==> src/rtl/instruction_dispatch_control.sv <==
// Instruction dispatch controller: accepts one in-order instruction at a time,
// holds it until the target unit's hazards clear, then strobes that unit.
// Also runs SYNC (drain every unit) and HALT, and keeps stall/issue statistics.

package instruction_dispatch_pkg;
  typedef struct packed {
    logic [7:0]  op_code;
    logic [23:0] operand;
  } INSTRUCTION_TYPE;
endpackage

module instruction_dispatch_control
  import instruction_dispatch_pkg::*;
#(
  parameter int STALL_COUNT_WIDTH = 32
) (
  input  logic                         clk,
  input  logic                         rst,
  input  logic                         enable,
  input  INSTRUCTION_TYPE              instr,
  input  logic                         instr_valid,
  output logic                         instr_ready,
  output INSTRUCTION_TYPE              weight_instr,
  output INSTRUCTION_TYPE              matmul_instr,
  output INSTRUCTION_TYPE              act_instr,
  output logic                         weight_en,
  output logic                         matmul_en,
  output logic                         act_en,
  input  logic                         weight_busy,
  input  logic                         matmul_busy,
  input  logic                         act_busy,
  input  logic                         weight_resource_busy,
  input  logic                         matmul_resource_busy,
  input  logic                         act_resource_busy,
  output logic                         halted,
  output logic                         illegal_op,
  output logic                         busy,
  output logic [STALL_COUNT_WIDTH-1:0] stall_cycles,
  output logic [STALL_COUNT_WIDTH-1:0] issued_count
);

  typedef enum logic [1:0] {IDLE, DECODE, SYNC, HALTED} state_t;
  typedef enum logic [2:0] {
    CLS_NOP, CLS_SYNC, CLS_HALT, CLS_WEIGHT, CLS_MATMUL, CLS_ACT, CLS_ILLEGAL
  } op_class_t;

  localparam logic [STALL_COUNT_WIDTH-1:0] CNT_ONE = {{(STALL_COUNT_WIDTH-1){1'b0}}, 1'b1};
  localparam logic [STALL_COUNT_WIDTH-1:0] CNT_MAX = '1;

  state_t                       state_q, state_d;
  INSTRUCTION_TYPE              instr_q, instr_d;
  logic                         halted_q, halted_d;
  logic                         illegal_q, illegal_d;
  logic [STALL_COUNT_WIDTH-1:0] stall_q, stall_d;
  logic [STALL_COUNT_WIDTH-1:0] issued_q, issued_d;
  logic                         stall_inc, issue_inc;
  op_class_t                    op_class;
  logic                         any_unit_active;

  assign any_unit_active = weight_busy | matmul_busy | act_busy |
                           weight_resource_busy | matmul_resource_busy | act_resource_busy;

  // Classify the held opcode; the fixed encodings win over the class prefixes.
  always_comb begin
    op_class = CLS_ILLEGAL;
    if (instr_q.op_code == 8'h00)              op_class = CLS_NOP;
    else if (instr_q.op_code == 8'hFF)         op_class = CLS_SYNC;
    else if (instr_q.op_code == 8'hFE)         op_class = CLS_HALT;
    else if (instr_q.op_code[7:5] == 3'b010)   op_class = CLS_WEIGHT;
    else if (instr_q.op_code[7:5] == 3'b001)   op_class = CLS_MATMUL;
    else if (instr_q.op_code[7:5] == 3'b101)   op_class = CLS_ACT;
  end

  // Next-state, handshake and issue strobes; nothing moves while frozen or in reset.
  always_comb begin
    state_d     = state_q;
    instr_d     = instr_q;
    halted_d    = halted_q;
    illegal_d   = illegal_q;
    stall_inc   = 1'b0;
    issue_inc   = 1'b0;
    instr_ready = 1'b0;
    weight_en   = 1'b0;
    matmul_en   = 1'b0;
    act_en      = 1'b0;
    if (enable && !rst) begin
      case (state_q)
        IDLE: begin
          instr_ready = !halted_q;
          if (instr_valid && !halted_q) begin
            instr_d = instr;
            state_d = DECODE;
          end
        end
        DECODE: begin
          case (op_class)
            CLS_NOP:  state_d = IDLE;
            CLS_SYNC: state_d = SYNC;
            CLS_HALT: begin
              state_d  = HALTED;
              halted_d = 1'b1;
            end
            CLS_WEIGHT: begin
              if (!weight_busy) begin
                weight_en = 1'b1;
                issue_inc = 1'b1;
                state_d   = IDLE;
              end else begin
                stall_inc = 1'b1;
              end
            end
            CLS_MATMUL: begin
              if (!matmul_busy && !weight_busy && !act_resource_busy) begin
                matmul_en = 1'b1;
                issue_inc = 1'b1;
                state_d   = IDLE;
              end else begin
                stall_inc = 1'b1;
              end
            end
            CLS_ACT: begin
              if (!act_busy && !matmul_resource_busy) begin
                act_en    = 1'b1;
                issue_inc = 1'b1;
                state_d   = IDLE;
              end else begin
                stall_inc = 1'b1;
              end
            end
            default: begin
              illegal_d = 1'b1;
              state_d   = IDLE;
            end
          endcase
        end
        SYNC: begin
          if (any_unit_active) stall_inc = 1'b1;
          else                 state_d   = IDLE;
        end
        default: ;
      endcase
    end
    stall_d  = (stall_inc && stall_q != CNT_MAX) ? stall_q + CNT_ONE : stall_q;
    issued_d = (issue_inc && issued_q != CNT_MAX) ? issued_q + CNT_ONE : issued_q;
  end

  // State, holding register, sticky flags and counters; reset overrides enable.
  always_ff @(posedge clk) begin
    if (rst) begin
      state_q   <= IDLE;
      instr_q   <= '0;
      halted_q  <= 1'b0;
      illegal_q <= 1'b0;
      stall_q   <= '0;
      issued_q  <= '0;
    end else if (enable) begin
      state_q   <= state_d;
      instr_q   <= instr_d;
      halted_q  <= halted_d;
      illegal_q <= illegal_d;
      stall_q   <= stall_d;
      issued_q  <= issued_d;
    end
  end

  assign weight_instr = instr_q;
  assign matmul_instr = instr_q;
  assign act_instr    = instr_q;
  assign halted       = halted_q;
  assign illegal_op   = illegal_q;
  assign stall_cycles = stall_q;
  assign issued_count = issued_q;
  assign busy         = (state_q != IDLE) | weight_resource_busy |
                        matmul_resource_busy | act_resource_busy;

endmodule
==> config.mk <==
export PLATFORM = asap7
export DESIGN_NAME = instruction_dispatch_control
export DESIGN_NICKNAME = d
export VERILOG_FILES = /design/src/rtl/instruction_dispatch_control.sv
export SDC_FILE = /design/constraint.sdc
export NUM_CORES = 1
export LEC_CHECK = 0
export BUFFER_PORTS_ARGS = -buffer_cell BUFx4_ASAP7_75t_R
export CAP_MARGIN = 20
export CORE_UTILIZATION = 41
export CORNER = TC
export CTS_CLUSTER_SIZE = 28
export DETAILED_ROUTE_END_ITERATION = 7
export PLACE_DENSITY = 0.8
export SLEW_MARGIN = 20
export SYNTH_ARGS = -nofsm -noshare
export SYNTH_HDL_FRONTEND = slang
export SYNTH_SLANG_ARGS = --single-unit
export TNS_END_PERCENT = 30
==> constraint.sdc <==
# times in ps, capacitances in fF
create_clock -name clk -period 380 [get_ports clk]
set_input_delay 38 -clock clk [delete_from_list [all_inputs] [get_ports clk]]
set_output_delay 38 -clock clk [all_outputs]
set_load 1 [all_outputs]
# --- Word level (Yosys, flattened, before mapping) ---
# Index checks and enable logic that the tools add are counted.
word_totals:
  register_bits: 100
  elab_cells: 100
classes:
  n_addsub: 2
  eq_ne: 19
  n_mux: 37
  bitwise: 9
  n_reduce_logical: 26
op_table:
  columns: ["op", "n"]
  rows:
  - ["32-bit by 1-bit adder with 32-bit output, second input constant", 2]
  - ["32-bit != test, second input constant", 2]
  - ["1-bit two-way mux", 21]
  - ["8-bit equality test, second input constant", 2]
  - ["2-bit two-way mux", 7]
  - ["3-bit two-way mux", 4]
  - ["4-bit AND reduction", 3]
  - ["2-bit one-hot mux with 5 select lines", 1]
  - ["3-bit by 2-bit equality test with 1-bit output, second input constant", 3]
  - ["3-bit equality test, second input constant", 3]
  - ["3-bit != test, second input constant", 3]
  - ["8-bit zero test", 1]
  - ["1-bit bitwise OR", 8]
  - ["8-bit AND reduction", 1]
  - ["1-bit logical AND", 7]
  - ["1-bit zero test", 7]
  - ["3-bit by 1-bit equality test with 1-bit output, second input constant", 2]
  - ["1-bit one-hot mux with 3 select lines", 2]
  - ["2-bit one-hot mux with 3 select lines", 1]
  - ["6-bit OR reduction", 1]
  - ["2-bit != test, second input constant", 2]
  - ["2-bit AND reduction", 2]
  - ["3-bit zero test", 1]
  - ["3-bit nonzero test", 1]
  - ["other kinds (6)", 6]

# --- Depth between registers and ports, before layout ---
# Gate-level depths: netlist of run 1.
logic_depth:
  ltp_word: 13
  depth_mapped: 10

# --- Least setup slack after synthesis of run 1 ---
# Ideal clock, no wire load.
synth_timing:
  kind: "reg-to-reg"
  startpoint: "register stall_q[2] (netlist: stall_cycles[2])"
  endpoint: "register stall_q[14] (netlist: stall_cycles[14])"
  arrival_time_ps: 351.7
  slack_ps: 6.6
  stages_incl_launch_ff: 9
  path_buffers: 1
  path_cell_list: "DFFHQNx1 OR5x1 OR3x1 OR4x1 OR2x2 OR4x1 BUFx2 OR3x1 AOI21x1"
synth_between:
  elab_chain_len: 3
synth_rtl:
  columns: ["item", "line", "source"]
  rows:
  - ["from (decl)", "54", "logic [STALL_COUNT_WIDTH-1:0] stall_q, stall_d;"]
  - ["from (signal assigned)", "161", "stall_q <= stall_d;"]
  - ["branches (longest 3 deep; another with 32-bit by 1-bit adder with 32-bit output)", null, null]
# Several ways; the timed one is not identified.
# A chain may end at the register's enable or synchronous reset.

# --- Worst setup path in the final report of run 1 ---
layout_timing:
  startpoint: "register stall_q[4] (netlist: stall_cycles[4])"
  endpoint: "register stall_q[16] (netlist: stall_cycles[16])"
# Same word-level chain as after synthesis.

==> results of run 1 <==
[registers in the layout, indices dropped and copies added, names as in the netlist]
signal and count:
act_instr 32, halted 1, illegal_op 1, issued_count 32
stall_cycles 32, state_q 2
[repair_timing]
item / 4_1_cts / 5_1_grt
endpoints found under the setup margin: 0 / 3
hold endpoints to repair: 0 / 0
hold buffers: 0 / 0
gates resized for setup: 0 / 2
setup buffers: 0 / 1
[synth_stat cells]
library cell	count
AND2x2	22
AND3x1	29
AND4x1	6
AND5x1	2
AO211x2	1
AO21x1	42
AO221x1	1
AO22x1	1
AOI211x1	6
AOI21x1	6
AOI221x1	1
BUFx2	93
BUFx3	1
DFFHQNx1	100
INVx1	107
NAND2x1	16
NAND3x1	1
NOR2x1	13
NOR3x1	7
OA211x2	42
OA21x2	8
OAI21x1	21
OAI22x1	2
OR2x2	14
OR3x1	30
OR4x1	30
OR5x1	12
XNOR2x1	1
XNOR2x2	15
[power groups by stage]
stage	sequential, W	combinational, W	clock, W
3_5_place_dp	0.000333	0.0000822	0
2_1_floorplan	0.000333	0.0000486	0
3_3_place_gp	0.000333	0.0000818	0
4_1_cts	0.000319	0.0000825	0.000168
5_1_grt	0.000319	0.0000852	0.000177
6_report	0.000319	0.0000817	0.000166
[kinds of logic after synthesis]
group,after synthesis
buffers and inverters,201
and+or+nand+nor,182
AOI/OAI and AO/OA,131
DFF,100
xor gates and xnor gates,16
[worst max-delay path by stage]
stage / end / slack [ps]
2_1_floorplan: stall_cycles[14] / 7
3_3_place_gp: stall_cycles[16] / 9
3_5_place_dp: stall_cycles[16] / 5
4_1_cts: stall_cycles[16] / 0.4
5_1_grt: stall_cycles[16] / -3
6_report: stall_cycles[16] / 3
[per-stage QoR]
| step | TNS (ps) | worst slack, ps | total power, W | cell area, um^2 | utilization |
|---|---|---|---|---|---|
| floorplan | 0 | 6.65 | 0.000382 | 75.3 | - |
| global placement | 0 | 8.67 | 0.000415 | 96.3 | 0.539 |
| detailed placement | 0 | 4.96 | 0.000415 | 96.3 | 0.539 |
| CTS | 0 | 0.424 | 0.000570 | 97.8 | 0.548 |
| global route | -3.34 | -3.34 | 0.000581 | 97.9 | 0.548 |
| finish | 0 | 3.42 | 0.000567 | 97.9 | 0.548 |
[layer usage]
metal  wire length (um)  vias up
M7                    0        -
M6                    0        0
M5                   99        0
M4                  204      125
M3                  785      421
M2                  624     3096
M1                    -     2391
[final cells by class]
type                            instances  area, um^2  area share
Multi-Input combinational cell        329        34.6       0.354
Sequential cell                       100        29.2       0.298
Timing Repair Buffer                  250        25.0       0.256
Inverter                              107        4.69      0.0480
Tap cell                               98        2.86      0.0292
Clock buffer                           12        1.27      0.0130
Clock inverter                          3       0.262     0.00268
[worst max-delay path, stage by stage (launching register included)]
cell,delay [ps]
DFFHQNx1,59
OR5x1,62
OR3x1,44
OR4x1,49
OR2x2,30
OR3x2,44
OR5x1,55
AOI211x1,17
==> metrics.cfg, run 1 <==
[cells_and_area]
antenna_cells = 0
area_growth_pct = 30.0
drive_gt1_frac = 0.462
layout_common_cells = BUFx4 (217), INVx1 (106), DFFHQNx1 (100), AO21x1 (42), OA211x2 (42)
fill_cells = 921
final_common_cell = BUFx4
instances_no_fill = 899
final_nets = 839

[sta]
report.final.slew_viol_count = 0
relSlewSlack = 0.302
finalHoldViolCount = 0
clock_skew_ps = 4.65
rsz0062_at_grt = true
fmax_ghz = 2.66
period_share = 0.991
setup_violations = 0
fin_hold_ws_ps = 5.82
post-route-min-period_ps = 377
worstMarginPinSlew_ps = 223

[placement]
portBuffers = 208
routabilityCongestion = 0.561
dpl.hpwl_mm = 1.34
place_inst = 883

[clock_tree]
clk_latency_ps = 66
clkTransAtPathRegs_ps = 30
h-tree-depth = 3
cts_tree = done
clkSinkCount = 100
clockRootBuffer = BUFx4
cts_buffers = 9
clock_path_buffers = 2

[pwr]
p_sw_w = 0.000138
combPwrFrac = 0.144
seq_power_share = 0.564
p_per_area_nw_per_um2 = 5790
peakVddDrop_mv = 1.85
power_leakage_nw = 112
switching_share = 0.243
p_int_w = 0.000428
power.share.clock = 0.292

[synth]
synth_xor_area_frac = 0.0343
ys_ff_latch = 100
syn_nets = 672
synth-adder-area-share = 0
yosysSeqAreaShare = 0.387
synth_compound_area_frac = 0.194
yosysWarnings = 1
syn_area_per_cell_um2 = 0.120
synth_top_cell_by_area = DFFHQNx1
synth-simple-area-share = 0.232
yosysUniqueCellTypes = 29
syn-cell-area_um2 = 75.3
synth_area_leaders = DFFHQNx1 (39%), BUFx2 (9.0%), OA211x2 (6.5%), INVx1 (6.2%), AO21x1 (4.9%)
synth_comb_area_leader = simple AND/OR/NAND/NOR gates
netlist_instances = 630
synthDominantCellAreaShare = 0.387

[worst_setup_path]
cp.required_ps = 431
r2r-end = stall_cycles[16]
path_max_fanout = 5
reg2reg_slack_ps = 3
cp.arrival_ps = 427
end_kind = flop
crit_start = stall_cycles[4]
r2r-start = stall_cycles[4]
worstSetupPathType = reg2reg
rr_worst_depth = 7
critPathLaunchType = flop

[floorplan]
die_h_um = 15.6
ioPinCount = 209
die_x_um = 15.6
coreArea_um2 = 179
fp-row-count = 49
dieArea_um2 = 242
initial_utilization = 0.422

[routing]
wl_per_cell_um = 1.91
vias_per_cell = 6.71
drc = 0
ant_nets = 0
wl_mm = 1.71
drt_first_pass_iters = 4
drt-initial-drc-count = 66
num_vias = 6033

[global_route]
overflow = 0
grt-busiest-layer = M2
first_global_vias = 5695
grt_util_m4 = 0.0407
grtUsagem3 = 0.157
grt_pass1_wl_mm = 2.70
track_usage = 0.0844
grt_max_degree = 89
grt_util_m2 = 0.181

[min_path]
whs_endpoint = act_instr[10]
hold_depth = 2
hold_path_class = in2reg
worstHoldStart = instr[10]

[run]
drv_cap = 0

[status]
status = completed

Power figures use the tool's default switching activity.
==> run 2: changes to the inputs <==
CAP_MARGIN = 25   (was 20)
CORE_UTILIZATION = 35   (was 41)
PLACE_DENSITY = 0.71   (was 0.8)
==> metrics.cfg, run 2 (same netlist as run 1, synthesis figures left out) <==
[pwr]
p_sw_w = 0.000144  ; +4.2%
power.share.clock = 0.334  ; +0.042
combPwrFrac = 0.138  ; -0.006
switching_share = 0.238  ; -0.00566
p_per_area_nw_per_um2 = 6080  ; +5.0%
peakVddDrop_mv = 2.14  ; +16%
power_leakage_nw = 113  ; +1.4%
seq_power_share = 0.528  ; -0.036
p_int_w = 0.000461  ; +7.5%

[global_route]
grt_max_degree = 89  ; unchanged
track_usage = 0.0757  ; -0.00877
grt_pass1_wl_mm = 2.76  ; +2.4%
overflow = 0  ; unchanged
first_global_vias = 5712  ; +0.30%

[cells_and_area]
fin_area_um2 = 99.5  ; +1.6%
drive_gt1_frac = 0.467  ; +0.00483
antenna_cells = 0  ; unchanged
layout_common_cells = BUFx4 (217), INVx1 (106), DFFHQNx1 (100), AO21x1 (42), OA211x2 (42)
final_nets = 849  ; +1.2%
area_growth_pct = 32.0
final_common_cell = BUFx4

[routing]
drc = 0  ; unchanged
vias_per_cell = 6.52  ; -2.8%
num_vias = 5999  ; -0.56%
drt-initial-drc-count = 147  ; +120%
ant_nets = 0  ; unchanged
drt_first_pass_iters = 4  ; unchanged
wl_per_cell_um = 1.91  ; about the same
wl_mm = 1.75  ; +2.3%

[placement]
routabilityCongestion = 0.572  ; +1.9%
portBuffers = 208  ; unchanged
post-place-ws_ps = 18.8  ; +13.8 ps
dpl.hpwl_mm = 1.36  ; +1.5%
postPlaceCellArea_um2 = 96.7  ; +0.48%

[sta]
post-route-min-period_ps = 365  ; -11.7 ps
period_share = 0.960  ; -0.0309
finalHoldViolCount = 0  ; unchanged
setup_slack_ps = 15.2  ; +11.7 ps
clock_skew_ps = 4.91  ; +0.264 ps
rsz0062_at_grt = false
worstMarginPinSlew_ps = 222  ; -1.61 ps
final.setup.tns_ps = 0  ; unchanged
relSlewSlack = 0.308  ; +0.00502
report.final.slew_viol_count = 0  ; unchanged
setup_violations = 0  ; unchanged
fmax_ghz = 2.74  ; +3.2%

[clock_tree]
cts_tree = done
clockRootBuffer = BUFx4
cts_buffers = 9  ; unchanged
clkTransAtPathRegs_ps = 30  ; about the same
clk_latency_ps = 68  ; +2 ps
ctsResizeCount = 0  ; unchanged
h-tree-depth = 3  ; unchanged
clock_path_buffers = 2  ; unchanged
clkSinkCount = 100  ; unchanged

[floorplan]
ioPinCount = 209  ; unchanged
initial_utilization = 0.353  ; -0.0687
die_x_um = 16.7  ; +7.2%
fp-row-count = 54  ; +10%
dieArea_um2 = 278  ; +15%
coreArea_um2 = 213  ; +19%
die_h_um = 16.7  ; +7.2%

[run]
drv_cap = 0  ; unchanged

[worst_setup_path]
critPathLaunchType = flop
cp.arrival_ps = 430  ; +2 ps
path_max_fanout = 10  ; +5
rr_worst_depth = 8  ; +1
cp.required_ps = 445  ; +14 ps
worstSetupPathType = reg2reg
end_kind = flop

[min_path]
hold_depth = 2  ; unchanged
hold_path_class = in2reg

[status]
status = completed

## run 2: metrics by stage
step	total power, W	cells	utilization	hold slack, ps
2_1_floorplan	0.000382	630	-	52.0
3_3_place_gp	0.000415	895	0.453	53.8
3_5_place_dp	0.000415	895	0.453	54.1
4_1_cts	0.000608	911	0.463	1.79
5_1_grt	0.000621	920	0.466	0.144
6_report	0.000605	920	0.466	6.00
## run 2: worst paths after layout
kind | startpoint | endpoint | slack [ps]
setup / recovery | stall_cycles[27] | stall_cycles[3] | 15
hold / removal | instr[9] | act_instr[9] | 6
setup reg to reg | stall_cycles[27] | stall_cycles[3] | 15
hold reg to reg | illegal_op | illegal_op | 53
## run 2: cell type report
cell class | instances | area [um^2]
clock buffer | 13 | 1.79
clock inverter | 3 | 0.277
fill | 1108 | 114
inverter | 107 | 4.69
multi-input combinational | 329 | 34.6
sequential | 100 | 29.2
tap | 108 | 3.15
timing repair buffer | 260 | 25.8
## run 2: routing by layer
layer  GRT usage  wire length (um)
M5        0.0317                99
M7             0                 0
M6             0                 0
M4        0.0429               199
M2         0.163               677
M3         0.137               776
## run 2: timing repair
| item | 4_1_cts | 5_1_grt |
|---|---|---|
| setup buffers | 0 | 0 |
| endpoints found under the hold margin | 0 | 9 |
| hold buffers | 0 | 9 |
## run 2: worst max-delay path, cell delays in order (launching register included)
cell and delay (ps):
DFFHQNx1 67, OR5x1 57, OR5x1 60, NOR3x1 26
AO211x2 36, BUFx3 29, OR3x1 29, XNOR2x2 38
AND2x2 19
## run 2: power groups by stage
| stage | Clock, W | Combinational, W | Sequential [W] |
|---|---|---|---|
| CTS | 0.000206 | 0.0000829 | 0.000319 |
| global route | 0.000214 | 0.0000877 | 0.000319 |
| floorplan | 0 | 0.0000486 | 0.000333 |
| global placement | 0 | 0.0000823 | 0.000333 |
| detailed placement | 0 | 0.0000826 | 0.000333 |
| finish | 0.000202 | 0.0000836 | 0.000319 |
==> run 3: changes to the inputs <==
CAP_MARGIN = 0   (was 25)
CELL_PAD_IN_SITES_DETAIL_PLACEMENT = 0   (was unset)
CELL_PAD_IN_SITES_GLOBAL_PLACEMENT = 1   (was unset)
PLACE_DENSITY = 0.88   (was 0.71)
==> metrics.cfg, run 3 (same netlist as run 1, synthesis figures left out) <==
[floorplan]
initial_utilization = 0.353  ; unchanged
dieArea_um2 = 278  ; unchanged
ioPinCount = 209  ; unchanged
fp-row-count = 54  ; unchanged
die_h_um = 16.7  ; unchanged
die_x_um = 16.7  ; unchanged
coreArea_um2 = 213  ; unchanged

[clock_tree]
clockRootBuffer = BUFx4
h-tree-depth = 3  ; unchanged
ctsResizeCount = 0  ; unchanged
cts_buffers = 9  ; unchanged
clk_latency_ps = 68  ; about the same
clkTransAtPathRegs_ps = 32  ; +2 ps
clock_path_buffers = 2  ; unchanged
cts_tree = done
clkSinkCount = 100  ; unchanged
cts_setup_buffers = 0  ; unchanged

[pwr]
p_per_area_nw_per_um2 = 5940  ; -2.2%
power_leakage_nw = 115  ; +1.2%
peakVddDrop_mv = 2.10  ; -1.8%

[run]
drv_cap = 0  ; unchanged

[cells_and_area]
drive_gt1_frac = 0.481  ; +0.0141
final_nets = 871  ; +2.6%
layout_common_cells = BUFx4 (217), INVx1 (106), DFFHQNx1 (100), BUFx3 (43)
antenna_cells = 0  ; unchanged
final_common_cell = BUFx4
fill_cells = 1064  ; -4.0%
area_growth_pct = 34.5

[sta]
period_share = 0.970  ; +0.00997
clock_skew_ps = 5.90  ; +0.991 ps
fin_hold_ws_ps = 6.38  ; +0.374 ps
final.setup.tns_ps = 0  ; unchanged
finalHoldViolCount = 0  ; unchanged
rsz0062_at_grt = false
setup_violations = 0  ; unchanged
worstMarginPinSlew_ps = 229  ; +7.06 ps
relSlewSlack = 0.285  ; -0.0221
fmax_ghz = 2.71  ; -1.0%
report.final.slew_viol_count = 0  ; unchanged
post-route-min-period_ps = 369  ; +3.79 ps

[global_route]
overflow = 0  ; unchanged
grt_util_m4 = 0.0324  ; -0.0105
grt_util_m2 = 0.163  ; +0.000769
first_global_vias = 5832  ; +2.1%
grt-busiest-layer = M2
track_usage = 0.0762  ; +0.000555
grtUsagem3 = 0.148  ; +0.0113
grt_max_degree = 89  ; unchanged
grt_pass1_wl_mm = 2.79  ; +0.94%

[routing]
drt-initial-drc-count = 106  ; -28%
wl_mm = 1.76  ; +0.40%
drt_first_pass_iters = 3  ; -1
num_vias = 6125  ; +2.1%
ant_nets = 0  ; unchanged
vias_per_cell = 6.50  ; -0.28%
wl_per_cell_um = 1.87  ; -1.9%
drc = 0  ; unchanged

[worst_setup_path]
worstSetupPathType = reg2reg
critPathMaxStageDelay_ps = 66  ; about the same
rr_worst_depth = 7  ; -1
cp.required_ps = 433  ; -12 ps
cp_cell_sequence = OR5x1, OR3x1, OR4x1, OR2x2, OR3x1, OR5x1, AOI211x1
r2r-end = stall_cycles[16]
end_kind = flop
critPathLaunchType = flop
cp_slowest_cell = DFFHQNx1
reg2reg_slack_ps = 11  ; -4 ps
r2r-start = stall_cycles[0]
path_max_fanout = 5  ; -5
cp.arrival_ps = 422  ; -8 ps

[status]
status = completed

[placement]
dpl.hpwl_mm = 1.36  ; about the same
routabilityCongestion = 0.551  ; -3.6%
portBuffers = 208  ; unchanged

[min_path]
hold_depth = 2  ; unchanged
hold_path_class = in2reg
whs_endpoint = act_instr[15]
worstHoldStart = instr[15]

-- run 3: cell count changes in the layout (fill, tap and decap cells not counted), sizes merged --
cell and delta:
BUF +19, CKINVDC +2, INV +1
-- run 3: routing by layer --
layer / wire length, um / vias up
M7: 0 / -
M6: 0 / 0
M5: 87 / 0
M4: 154 / 145
M3: 851 / 374
M2: 666 / 3150
M1: - / 2456
-- run 3: critical path, delay by kind of cell, from the launching register on --
family | cells | cell delay [ps]
DFF | 1 | 66
AOI/OAI and AO/OA | 1 | 16
and+or+nand+nor | 6 | 271
-- run 3: what timing repair did --
action | CTS | global route
setup endpoints to repair | 0 | 0
hold endpoints to repair | 0 | 30
hold buffers | 0 | 30
-- run 3: power breakdown --
part / internal [W] / switching (W)
clock: 0.0000795 / 0.000117
sequential: 0.000316 / 0.00000240
combinational: 0.0000524 / 0.0000344
total: 0.000448 / 0.000154
-- run 3: area by class of cell --
type                    count  area (um^2)  area share
inverters                 107         4.69      0.0463
flip-flops and latches    100         29.2       0.288
clock inverters             6         1.04      0.0102
repair buffers            282         27.3       0.270
well taps                 108         3.15      0.0311
multi-input cells         329         34.6       0.342
clock buffers              10         1.36      0.0134
-- run 3: per-stage QoR --
step                setup WS [ps]  instances   util  total power (W)  cell area, um^2
floorplan                    6.65        630      -         0.000382             75.3
finish                       11.4        942  0.475         0.000602              101
CTS                          12.6        912  0.465         0.000602             99.1
detailed placement           17.9        896  0.453         0.000415             96.8
global route                 3.00        942  0.475         0.000620              101
global placement             22.8        896  0.453         0.000415             96.8
-- run 3: how the worst max path moves through the flow --
stage	from	to	slack, ps	cells past startpoint
2_1_floorplan	stall_cycles[2]	stall_cycles[14]	7	8
3_3_place_gp	stall_cycles[0]	stall_cycles[3]	23	8
3_5_place_dp	stall_cycles[0]	stall_cycles[3]	18	8
4_1_cts	stall_cycles[0]	stall_cycles[16]	13	7
5_1_grt	stall_cycles[0]	stall_cycles[16]	3	7
6_report	stall_cycles[0]	stall_cycles[16]	11	7
